$ cat src/rtl/digit_serial_adder.sv
// digit_serial_adder: WIDTH-bit add/subtract computed DIGIT bits per cycle through a registered carry
module digit_serial_adder #(
  parameter int WIDTH = 16,
  parameter int DIGIT = 4
) (
  input  logic             clk,
  input  logic             rst,
  input  logic             in_valid,
  output logic             in_ready,
  input  logic [WIDTH-1:0] a,
  input  logic [WIDTH-1:0] b,
  input  logic             c_in,
  input  logic             sub,
  output logic             out_valid,
  input  logic             out_ready,
  output logic [WIDTH-1:0] sum,
  output logic             c_out,
  output logic             overflow
);
  localparam int NDIG = WIDTH / DIGIT;
  localparam int CW = NDIG > 1 ? $clog2(NDIG) : 1;
  if (WIDTH < 1 || DIGIT < 1 || DIGIT > WIDTH || WIDTH % DIGIT != 0) begin : g_bad
    $error("digit_serial_adder: WIDTH must be a positive multiple of DIGIT");
  end
  typedef enum logic [1:0] {IDLE, RUN, DONE} state_t;
  state_t state_q, state_d;
  logic [CW-1:0] cnt_q, cnt_d;
  logic [WIDTH-1:0] a_q, a_d, b_q, b_d, sum_q, sum_d;
  logic carry_q, carry_d, c_out_q, c_out_d, ovf_q, ovf_d;
  logic [DIGIT-1:0] ad, bd, dsum;
  logic dcarry, last;
  always_comb begin
    ad = a_q[cnt_q*DIGIT +: DIGIT];
    bd = b_q[cnt_q*DIGIT +: DIGIT];
    {dcarry, dsum} = {1'b0, ad} + {1'b0, bd} + {{DIGIT{1'b0}}, carry_q};
    last = cnt_q == CW'(NDIG - 1);
    state_d = state_q;
    cnt_d = cnt_q;
    a_d = a_q;
    b_d = b_q;
    sum_d = sum_q;
    carry_d = carry_q;
    c_out_d = c_out_q;
    ovf_d = ovf_q;
    if (state_q == IDLE && in_valid) begin
      state_d = RUN;
      cnt_d = '0;
      a_d = a;
      b_d = b ^ {WIDTH{sub}};
      carry_d = sub | c_in;
    end else if (state_q == RUN) begin
      sum_d[cnt_q*DIGIT +: DIGIT] = dsum;
      carry_d = dcarry;
      cnt_d = cnt_q + 1'b1;
      if (last) begin
        state_d = DONE;
        c_out_d = dcarry;
        // carry into the MSB recovered from the MSB's own sum bit
        ovf_d = dcarry ^ ad[DIGIT-1] ^ bd[DIGIT-1] ^ dsum[DIGIT-1];
      end
    end else if (state_q == DONE && out_ready) begin
      state_d = IDLE;
    end
  end
  always_ff @(posedge clk) begin
    if (rst) begin
      state_q <= IDLE;
      cnt_q <= '0;
      a_q <= '0;
      b_q <= '0;
      sum_q <= '0;
      carry_q <= 1'b0;
      c_out_q <= 1'b0;
      ovf_q <= 1'b0;
    end else begin
      state_q <= state_d;
      cnt_q <= cnt_d;
      a_q <= a_d;
      b_q <= b_d;
      sum_q <= sum_d;
      carry_q <= carry_d;
      c_out_q <= c_out_d;
      ovf_q <= ovf_d;
    end
  end
  assign in_ready = state_q == IDLE && !rst;
  assign out_valid = state_q == DONE;
  assign sum = sum_q;
  assign c_out = c_out_q;
  assign overflow = ovf_q;
endmodule

$ cat config.mk
export PLATFORM = ihp-sg13g2
export DESIGN_NAME = digit_serial_adder
export DESIGN_NICKNAME = d
export VERILOG_FILES = /design/src/rtl/digit_serial_adder.sv
export SDC_FILE = /design/constraint.sdc
export NUM_CORES = 1
export LEC_CHECK = 0
export BUFFER_PORTS_ARGS = -buffer_cell sg13g2_buf_4
export CAP_MARGIN = 20
export CORE_ASPECT_RATIO = 1.1
export CORE_MARGIN = 20
export CORE_UTILIZATION = 40
export DETAILED_ROUTE_END_ITERATION = 7
export SLEW_MARGIN = 20
export SYNTH_ARGS = -nofsm -noshare
export SYNTH_HDL_FRONTEND = slang
export SYNTH_SLANG_ARGS = --single-unit
$ cat constraint.sdc
create_clock -name clk -period 2.79 [get_ports clk]
set_clock_uncertainty 0.1 [all_clocks]
set_input_delay 0.279 -clock clk [delete_from_list [all_inputs] [get_ports clk]]
set_output_delay 0.279 -clock clk [all_outputs]
set_load 0.1 [all_outputs]
==> metrics.md, run 1 <==
| Metric | Value |
|---|---|
| RSZ-0062 raised after global routing | false |
| Total power | ~1600 uW |
| Crit path launch type | register |
| Critical Path Source | cnt_q[0] |
| Placeable Area | between 10000 and 15000 um2 |
| Max-fanout violation count | 0 |
| Global-route wire length before repair | between 10000 and 15000 um |
| Routed WL | ~9600 um |
| DRC Markers | 0 |
| Antenna-violating nets left | 0 |
| Final Util | 52.9% |
| FP Rows | 30 |
| Vias in the first global route | about 2400 |
| Worst Hold Launch | rst |
| CTS sink cnt | 55 |
| Avg Vias per Cell | between 5 and 6 |
| Worst-Margin Slew | between 200 and 300 ps |
| Die height | between 150 and 200 um |
| Final setup vio count | 0 |
| Flop2flop setup slack | about 1100 ps |
| Leakage power | 0.393 uW |
| N_diodes | 0 |
| H-tree Lvls | 3 |
| Dpl ws | approximately 1100 ps |
| Yosys top cell by area | dfrbpq_1 |
| Total negative setup slack | 0 ps |
| Initial antenna violation count | 0 |
| Share of Yosys cell area claimed by the top area cell type | 51.6% |
| Clk pin slew, worst setup/hold paths | approximately 50 ps |
| Routed wire per std cell | ~23 um |
| Library cells used by synthesis | 27 |
| Clock Path Buffers | 2 |
| Rel. slew slack | roughly 90% |
| Hold Path Stages | 2 |
| PD cells | about 250 nW/um2 |
| Avg Synthesized Cell Area | 16.9 um2 |
| Synthesized area | between 5000 and 6000 um2 |
| Gate Count Post-Synth | slightly above 300 |
| TritonCTS clock tree | done |
| Pre-antenna DRT Iters | 4 |
| Fillers | 704 |
| Final Hold Fails | 0 |
| Hpwl dp | 7930 um |
| Gr ovfl total | 0 |
| Clk Latency, worst-skew pair | between 200 and 250 ps |
| Hold WS | 99.3 ps |
| Yosys warns | 1 |
| Top FF cell, synth | dfrbpq_1 |
| Initial DRC Count | between 70 and 80 |
| Worst hold endpoint | b_q[12] |
| R2R depth | 7 |
| Clk root buf | buf_4 |
| Max FO, Critical Path | 8 |
| Area grow syn2layout | 24.6% |
| Die Span X | between 100 and 150 um |
| Top cells by area, synth | dfrbpq_1 (52%), nand2_1 (6.7%), nor2_1 (6.5%) |
| Port-buffer cells | 57 |
| Layout net count | around 470 |
| Final min period | around 1700 ps |
| Die area | approximately 24000 um2 |
| DR vias | 2268 |
| Placer congestion estimate | 0.498 |
| Final worst setup slack | 1120 ps |
| Fmax | roughly 600 MHz |
| Max IR drop VDD | between 0.004 and 0.005 V |
| Required @ worst endpoint | 2810 ps |
| Crit Reg-Reg Startpoint | cnt_q[0] |
| Total track usage | between 5 and 6% |
| Flip-flop and latch count after synthesis | 55 |
| R2r endpoint | sum[3] |
| Initial Util | a little over two fifths |
| Worst hold path type | primary input to register |
| Post-CTS sizing | 0 |
| Post-CTS Hold Fix Bufs | 0 |
| Status | finished clean |
| Pin count of the biggest net entering global routing | 9 |
| Tcrit/Tclk final | around three fifths |
| Post-CTS Setup Inserts | 0 |
| CTS buffer count | 9 |
| Seq/Total Area, Yosys | 51.6% |
| IO Count | 58 |
| Max Cap Viol | 0 |
| Arr. time, crit path | around 1700 ps |
| Share of layout cells above drive strength 1 | between 15 and 20% |
| Pins Over Slew Limit | 0 |
| Critical path endpoint category | register |
| Tap Cells | 0 |
| Setup CP Type | register to register |
==> kinds of logic (layout without fill, tap and decap cells) <==
kind of cell           Yosys count  count (layout)  synth area share, %
AND/OR/NAND/NOR                134             134                 20.4
buffers and inverters           29              95                 5.01
multiplexers                     9               9                 6.22
flip-flops                      55              55                 51.6
XOR/XNOR                        24              24                 6.67
other                            1              55                0.139
AO/OA/AOI/OAI                   56              56                 9.97
==> final cells by class <==
cell class / count / area (um2) / share of cell area [%]
flip-flops and latches: 55 / 2690 / 41.4
tie cells: 55 / 399 / 6.13
clock inverters: 1 / 5.44 / 0.0837
multi-input cells: 223 / 2260 / 34.7
clock buffers: 9 / 131 / 2.01
inverters: 6 / 32.7 / 0.502
repair buffers: 79 / 987 / 15.2
==> flip-flops by register name (all words and copies together), names as in the netlist <==
signal,flops
state_q,2
carry_q,1
sum,16
b_q,16
cnt_q,2
overflow,1
c_out,1
a_q,16
==> Yosys cell counts (2+ instances only) <==
cell / n
nand2b_1: 2
buf_1: 16
a22oi_1: 2
and2_1: 4
xnor2_1: 8
mux4_1: 8
nor3_1: 19
buf_2: 3
nor2_1: 47
and3_1: 2
a21oi_1: 37
nor2b_1: 6
nand2_1: 48
o21ai_1: 15
dfrbpq_1: 55
xor2_1: 16
buf_8: 3
inv_1: 6
nand3b_1: 3
==> worst max-delay path: stages, from the launching register on <==
cell and delay (ps):
dfrbpq_1 310, buf_1 230, mux4_1 230, o21ai_1 170
a221oi_1 140, nor2_2 100, xnor2_1 180, o21ai_1 100
==> through the flow <==
step | instance area (um2) | std cells
6_report | 6510 | 428
5_1_grt | 6510 | 428
4_1_cts | 6510 | 428
3_5_place_dp | 6370 | 418
3_3_place_gp | 6370 | 418
2_1_floorplan | 5610 | 362
==> placed cells by master, fill, tap and decap left out, drive strengths merged <==
cell type / count
a21o: 1
a21oi: 37
a221oi: 1
a22oi: 2
and2: 4
and3: 2
buf: 88
dfrbpq: 55
inv: 7
mux2: 1
mux4: 8
nand2: 48
nand2b: 2
nand3: 1
nand3b: 3
nor2: 48
nor2b: 6
nor3: 19
o21ai: 15
or2: 1
tiehi: 55
xnor2: 8
xor2: 16
==> worst max-delay path by stage <==
stage,end,slack (ps),cells after the start
CTS,sum[3],1110,7
global placement,sum[3],1160,7
floorplan,in_ready,930,3
global route,sum[15],1010,7
detailed placement,sum[3],1110,7
finish,sum[3],1120,7
==> power breakdown <==
part	switching [uW]	internal, uW	total, uW
registers	18.7	1110	1130
clock network	165	120	285
logic	119	92.6	212
total	303	1330	1630
==> per-layer routing <==
metal / GRT usage, % / vias to the layer above / share of wire, % / wire, um
Metal5: 0 / - / 0 / 0
Metal2: 14.6 / 985 / 57 / 5500
Metal1: - / 1260 / - / -
Metal3: 8.63 / 23 / 42 / 4070
Metal4: 0 / 0 / 0.81 / 78
Power figures use the tool's default switching activity.
==> run 2: changes to the inputs <==
--- a/config.mk
+++ b/config.mk
@@ -5,6 +5,7 @@
 export SDC_FILE = /design/constraint.sdc
 export NUM_CORES = 1
 export LEC_CHECK = 0
+export ABC_AREA = 1
 export BUFFER_PORTS_ARGS = -buffer_cell sg13g2_buf_4
 export CAP_MARGIN = 20
 export CORE_ASPECT_RATIO = 1.1
==> constraint.sdc (replaced) <==
create_clock -name clk -period 1.6 [get_ports clk]
set_clock_uncertainty 0.1 [all_clocks]
set_input_delay 0.16 -clock clk [delete_from_list [all_inputs] [get_ports clk]]
set_output_delay 0.16 -clock clk [all_outputs]
set_load 0.1 [all_outputs]
==> run 2 against run 1 <==
  * Cell area shrank 0.67%
  * Non-clock buffer count up 4
  * Core utilization increased by 0.59 points
  * Area after synthesis is 3.6% lower
  * Routed wire length fell by 2.4%
  * Highest routed layer unchanged
==> metrics.md, run 2 <==
| Metric | Value |
|---|---|
| Layout net count | 497 (was 467) |
| Commonest non-fill, non-tap cells in the layout | buf_4 (66), o21ai_1 (55), tiehi (55) (was buf_4 (66), dfrbpq_1 (55), tiehi (55)) |
| Library cells used by synthesis | 22 (was 27) |
| Tap Cells | 0 (unchanged) |
| TritonCTS clock tree | done (unchanged) |
| Status | finished clean (unchanged) |
| CTS sink cnt | 55 (unchanged) |
| Worst-Margin Slew | 321 ps (was 254 ps) |
| Clk pin slew, worst setup/hold paths | 60 ps (was 50 ps) |
| Fmax | 659 MHz (was 600 MHz) |
| PD cells | 440 nW/um2 (was 250 nW/um2) |
| Sw frac | 19.0% (was 18.6%) |
| Clock network fraction of total power | 17.1% (was 17.5%) |
| Final setup vio count | 0 (unchanged) |
| Setup CP Type | register to register (unchanged) |
| Area grow syn2layout | 28.4% (was 24.6%) |
| Worst Hold Launch | a[6] (was rst) |
| Flop2flop setup slack | 80 ps (was 1120 ps) |
| Synthesized area | 5030 um2 (was 5220 um2) |
| Clock Path Buffers | 2 (unchanged) |
| Routed WL | 9410 um (was 9650 um) |
| Final worst setup slack | 82.6 ps (was 1120 ps) |
| Vias in the first global route | 2374 (was 2399) |
| IO Count | 58 (unchanged) |
| Logic pwr share | 13.2% (was 13.0%) |
| Gr ovfl total | 0 (unchanged) |
| FP Rows | 30 (unchanged) |
| Die height | 158 um (was 160 um) |
| Int Power | 2300 uW (was 1330 uW) |
| Initial DRC Count | 63 (was 74) |
| Compound-cell area share of the yosys netlist | 19.1% (was 9.97%) |
| Clk root buf | buf_4 (unchanged) |
| Final Hold Fails | 0 (unchanged) |
| H-tree Lvls | 3 (unchanged) |
| R2R depth | 10 (was 7) |
| Yosys warns | 1 (unchanged) |
| Critical Path Source | cnt_q[1] (was cnt_q[0]) |
| Die area | 23200 um2 (was 23800 um2) |
| Total negative setup slack | 0 ps (unchanged) |
| Avg Vias per Cell | 5.11 (was 5.30) |
| Crit path capture | sum[7] (was sum[3]) |
| Worst hold path type | primary input to register (unchanged) |
| Total track usage | 5.69% (was 5.64%) |
| Mux contribution to synthesized area | 0% (was 6.22%) |
| Clk Latency, worst-skew pair | 240 ps (about the same) |
| N_diodes | 0 (unchanged) |
| Port-buffer cells | 57 (unchanged) |
| Initial antenna violation count | 0 (unchanged) |
| Final min period | 1520 ps (was 1670 ps) |
| Flip-flop and latch count after synthesis | 55 (unchanged) |
| Gate Count Post-Synth | 327 (was 308) |
| Placeable Area | 12100 um2 (was 12300 um2) |
| Pin count of the biggest net entering global routing | 9 (unchanged) |
| Share of Yosys cell area claimed by the top area cell type | 53.5% (was 51.6%) |
| Initial Util | 41.7% (was 42.4%) |
| Required @ worst endpoint | 1600 ps (was 2810 ps) |
| Area occupied by multi-input gates | 1940 um2 (was 2260 um2) |
| Net Sw Power | 540 uW (was 303 uW) |
| Dpl ws | 15.3 ps (was 1110 ps) |
| Reg area | 2700 um2 (was 2690 um2) |
| Top cells by area, synth | dfrbpq_1 (54%), o21ai_1 (9.9%), a21oi_1 (7.2%) (was dfrbpq_1 (52%), nand2_1 (6.7%), nor2_1 (6.5%)) |
| Routed wire per std cell | 20.5 um (was 22.5 um) |
| Fillers | 721 (was 704) |
| Rel. slew slack | 87.2% (was 89.9%) |
| DRC Markers | 0 (unchanged) |
| Arr. time, crit path | 1520 ps (was 1690 ps) |
| Hold WS | 31.6 ps (was 99.3 ps) |
| Tcrit/Tclk final | 94.8% (was 59.7%) |
| Die Span X | 147 um (was 149 um) |
| Max IR drop VDD | 0.00690 V (was 0.00437 V) |
| Largest family of logic cells by synthesized area | compound AO/OA/AOI/OAI gates (was simple AND/OR/NAND/NOR gates) |
| Top FF cell, synth | dfrbpq_1 (unchanged) |
| Crit Reg-Reg Startpoint | cnt_q[1] (was cnt_q[0]) |
| Critical path endpoint category | register (unchanged) |
| Sequential fraction of design power | 69.7% (was 69.5%) |
| Final Util | 53.5% (was 52.9%) |
| R2r endpoint | sum[7] (was sum[3]) |
| Share of layout cells above drive strength 1 | 17.9% (was 15.9%) |
| Crit path launch type | register (unchanged) |
| Avg Synthesized Cell Area | 15.4 um2 (was 16.9 um2) |
| CTS buffer count | 9 (unchanged) |
| Commonest cells post-synth | dfrbpq_1 (55), o21ai_1 (55), inv_1 (49) (was dfrbpq_1 (55), nand2_1 (48), nor2_1 (47)) |
| Leakage power | 0.379 uW (was 0.393 uW) |
| Global-route wire length before repair | 14600 um (was 15000 um) |
| Max-fanout violation count | 0 (unchanged) |
| Simple-Gate Fraction of Synth Area | 12.5% (was 20.4%) |
| Max FO, Critical Path | 5 (was 8) |
| Pins Over Slew Limit | 0 (unchanged) |
| Pre-antenna DRT Iters | 4 (unchanged) |
| Most common cell after layout, fill and taps aside | buf_4 (unchanged) |
| Post-CTS Hold Fix Bufs | 0 (unchanged) |
| Antenna-violating nets left | 0 (unchanged) |
| Seq/Total Area, Yosys | 53.5% (was 51.6%) |
| Hpwl dp | 7730 um (was 7930 um) |
| DR vias | 2341 (was 2268) |
| Max Cap Viol | 0 (unchanged) |
| Post-synthesis xor/xnor area fraction | 6.35% (was 6.67%) |
| Yosys top cell by area | dfrbpq_1 (unchanged) |
| Placer congestion estimate | 0.516 (was 0.498) |
==> run 2: worst min-delay path by stage <==
| stage | to | cells past startpoint | slack (ps) |
|---|---|---|---|
| after floorplan | b_q[12] | 2 | 170 |
| after global placement | b_q[7] | 2 | 170 |
| after detailed placement | b_q[7] | 2 | 180 |
| after CTS | a_q[6] | 3 | 20 |
| after global routing | a_q[6] | 3 | 20 |
| final | a_q[6] | 3 | 30 |
==> run 2: final cells by class <==
| class | instances | share of cell area, % |
|---|---|---|
| flip-flops and latches | 55 | 41.7 |
| multi-input cells | 205 | 30.0 |
| repair buffers | 83 | 15.8 |
| tie cells | 55 | 6.18 |
| inverters | 50 | 4.24 |
| clock buffers | 9 | 2.02 |
| clock inverters | 1 | 0.0842 |
==> run 2: through the flow <==
stage / cell area, um2 / total power, uW / instances
detailed placement: 6270 / 2380 / 444
global placement: 6270 / 2370 / 444
finish: 6460 / 2840 / 458
global route: 6460 / 2950 / 458
CTS: 6400 / 2860 / 454
floorplan: 5430 / 2240 / 381
==> run 2: power by group through the flow <==
| stage | Sequential (uW) | Clock (uW) | Combinational (uW) |
|---|---|---|---|
| 5_1_grt | 1990 | 548 | 415 |
| 6_report | 1980 | 486 | 374 |
| 2_1_floorplan | 2050 | 0 | 196 |
| 3_3_place_gp | 2010 | 0 | 364 |
| 4_1_cts | 1980 | 509 | 370 |
| 3_5_place_dp | 2010 | 0 | 369 |
==> run 2: cell families after synthesis <==
group	Yosys count
AO/OA/AOI/OAI	104
other	1
AND/OR/NAND/NOR	79
flip-flops	55
XOR/XNOR	22
buffers and inverters	66
==> run 2: critical path, stage by stage (launching register included) <==
cell	delay, ps
dfrbpq_2	230
inv_2	60
nand2_2	90
o21ai_1	130
nor2_2	70
xnor2_1	120
o21ai_1	180
nand2_2	90
nand2_2	50
xnor2_1	170
a21oi_1	100
==> run 2: routing by layer <==
metal	vias to the layer above	wire (um)	global-route usage, %
Metal1	1313	-	-
Metal2	1009	5090	14.6
Metal3	19	4180	8.95
Metal4	0	139	0
Metal5	-	0	0
==> run 2: repair_timing <==
item	CTS	global route
endpoints found under the setup margin	2	14
setup buffers	0	4
resized for setup	1	9
endpoints found under the hold margin	0	0
pin swaps	1	5
==> run 3: changes to the inputs <==
--- a/config.mk
+++ b/config.mk
@@ -12,6 +12,7 @@
 export CORE_MARGIN = 20
 export CORE_UTILIZATION = 40
 export DETAILED_ROUTE_END_ITERATION = 7
+export PLACE_DENSITY = 0.68
 export SLEW_MARGIN = 20
 export SYNTH_ARGS = -nofsm -noshare
 export SYNTH_HDL_FRONTEND = slang
==> run 3 against run 2 <==
  * Core utilization hardly changed
  * Worst hold slack worse by 11 ps
  * Non-clock buffer count is 1 higher
  * Critical endpoint unchanged
==> metrics.md, run 3 (synthesized netlist as in run 2, its figures left out) <==
| Metric | Value |
|---|---|
| Status | finished clean (unchanged) |
| Die area | 23200 um2 (unchanged) |
| Required @ worst endpoint | 1600 ps (about the same) |
| Rel. slew slack | 87.0% (was 87.2%) |
| N_diodes | 0 (unchanged) |
| Worst-Margin Slew | 326 ps (was 321 ps) |
| Clk root buf | buf_4 (unchanged) |
| Hpwl dp | 7750 um (was 7730 um) |
| Die Span X | 147 um (unchanged) |
| Placeable Area | 12100 um2 (unchanged) |
| Most common cell after layout, fill and taps aside | buf_4 (unchanged) |
| Tap Cells | 0 (unchanged) |
| Final Hold Fails | 0 (unchanged) |
| Critical Path Most Common Cell | nand2_2 (unchanged) |
| Die height | 158 um (unchanged) |
| Final setup vio count | 0 (unchanged) |
| Clk Latency, worst-skew pair | 240 ps (about the same) |
| CP Buf/Inv Count | 1 (unchanged) |
| Area grow syn2layout | 28.3% (was 28.4%) |
| Post-CTS Hold Fix Bufs | 0 (unchanged) |
| Max Cap Viol | 0 (unchanged) |
| Crit path launch type | register (unchanged) |
| Arr. time, crit path | 1560 ps (was 1520 ps) |
| Pre-antenna DRT Iters | 4 (unchanged) |
| Placer congestion estimate | 0.506 (was 0.516) |
| Max IR drop VDD | 0.00467 V (was 0.00690 V) |
| Commonest non-fill, non-tap cells in the layout | buf_4 (66), o21ai_1 (55), tiehi (55) (unchanged) |
| WL Metal2 | 5400 um (was 5090 um) |
| CTS sink cnt | 55 (unchanged) |
| Gr ovfl total | 0 (unchanged) |
| Worst hold path type | primary input to register (unchanged) |
| Max-fanout violation count | 0 (unchanged) |
| Port-buffer cells | 57 (unchanged) |
| Clock Path Buffers | 2 (unchanged) |
| Global-route wire length before repair | 14700 um (was 14600 um) |
| DRC Markers | 0 (unchanged) |
| Pin count of the biggest net entering global routing | 9 (unchanged) |
| Total negative setup slack | 0 ps (unchanged) |
| Highest metal used | Metal4 (unchanged) |
| Avg Vias per Cell | 5.09 (was 5.11) |
| Metal4 Wirelength | 105 um (was 139 um) |
| Initial Util | 41.7% (unchanged) |
| CTS buffer count | 9 (unchanged) |
| Setup CP Type | register to register (unchanged) |
| Pins Over Slew Limit | 0 (unchanged) |
| Initial antenna violation count | 0 (unchanged) |
| Leakage power | 0.378 uW (was 0.379 uW) |
| Share of layout cells above drive strength 1 | 17.9% (about the same) |
| Tcrit/Tclk final | 97.3% (was 94.8%) |
| Critical path endpoint category | register (unchanged) |
| Worst path slowest cell | dfrbpq_2 (unchanged) |
| Crit-path leading delay family | compound AO/OA/AOI/OAI gates (unchanged) |
| Total track usage | 5.71% (was 5.69%) |
| FP Rows | 30 (unchanged) |
| DR vias | 2338 (was 2341) |
| Initial DRC Count | 86 (was 63) |
| CP Cell Sequence | buf_2 -> nand2_2 -> o21ai_1 -> nor2_1 -> xnor2_1 -> o21ai_1 -> nand2_2 -> nand2_2 -> xnor2_1 -> a21oi_1 (was inv_2 -> nand2_2 -> o21ai_1 -> nor2_2 -> xnor2_1 -> o21ai_1 -> nand2_2 -> nand2_2 -> xnor2_1 -> a21oi_1) |
| Routed WL | 9560 um (was 9410 um) |
| Fmax | 643 MHz (was 659 MHz) |
| Max FO, Critical Path | 7 (was 5) |
| Vias in the first global route | 2328 (was 2374) |
| IO Count | 58 (unchanged) |
| Antenna-violating nets left | 0 (unchanged) |
| TritonCTS clock tree | done (unchanged) |
| Final min period | 1560 ps (was 1520 ps) |
| PD cells | 442 nW/um2 (was 440 nW/um2) |
| Layout net count | 498 (was 497) |
| Routed wire per std cell | 20.8 um (was 20.5 um) |
| Max incr delay on CP | 240 ps (was 230 ps) |
| Final Util | 53.5% (about the same) |
| H-tree Lvls | 3 (unchanged) |
| Clk pin slew, worst setup/hold paths | 50 ps (was 60 ps) |
| DR WL Metal3 | 4060 um (was 4180 um) |
[run 3: final cells by class]
| type | instances | area [um2] |
|---|---|---|
| repair buffers | 84 | 1030 |
| clock buffers | 9 | 131 |
| inverters | 50 | 276 |
| clock inverters | 1 | 5.44 |
| tie cells | 55 | 399 |
| flip-flops and latches | 55 | 2700 |
| fillers | 732 | 5620 |
| multi-input cells | 205 | 1920 |
[run 3: worst register-to-register path: stages (launching register included)]
cell and delay, ps:
dfrbpq_2 240, buf_2 110, nand2_2 80, o21ai_1 130, nor2_1 90, xnor2_1 130
o21ai_1 170, nand2_2 80, nand2_2 50, xnor2_1 160, a21oi_1 100
[run 3: worst paths after layout]
check,start,end,slack (ps),depth (start not counted)
worst max-delay path,cnt_q[0],sum[7],40,10
worst min-delay path,a[6],a_q[6],20,3
worst max register to register,cnt_q[0],sum[7],40,10
worst min register to register,a_q[7],a_q[7],190,2
[run 3: per-stage QoR]
stage | hold WS [ps] | worst slack [ps] | instance area [um2] | total power (uW) | std cells
4_1_cts | 10.8 | 3.51 | 6380 | 2870 | 451
6_report | 20.9 | 43.7 | 6460 | 2850 | 459
2_1_floorplan | 166 | 150 | 5430 | 2240 | 381
3_3_place_gp | 178 | 119 | 6250 | 2370 | 441
3_5_place_dp | 181 | 21.7 | 6250 | 2380 | 441
5_1_grt | 5.20 | -47.4 | 6460 | 2950 | 459
[run 3: report_power, final]
group / internal [uW] / switching [uW]
Combinational: 140 / 230
Clock: 210 / 288
Sequential: 1950 / 32.8
[run 3: metal layers]
| metal | GRT usage [%] | up-vias |
|---|---|---|
| Metal1 | - | 1320 |
| Metal2 | 15.3 | 998 |
| Metal3 | 8.48 | 20 |
| Metal4 | 0 | 0 |
| Metal5 | 0 | - |
[run 3: timing repair]
item,4_1_cts,5_1_grt
setup endpoints to repair,0,11
setup buffers,0,8
gates resized for setup,0,6
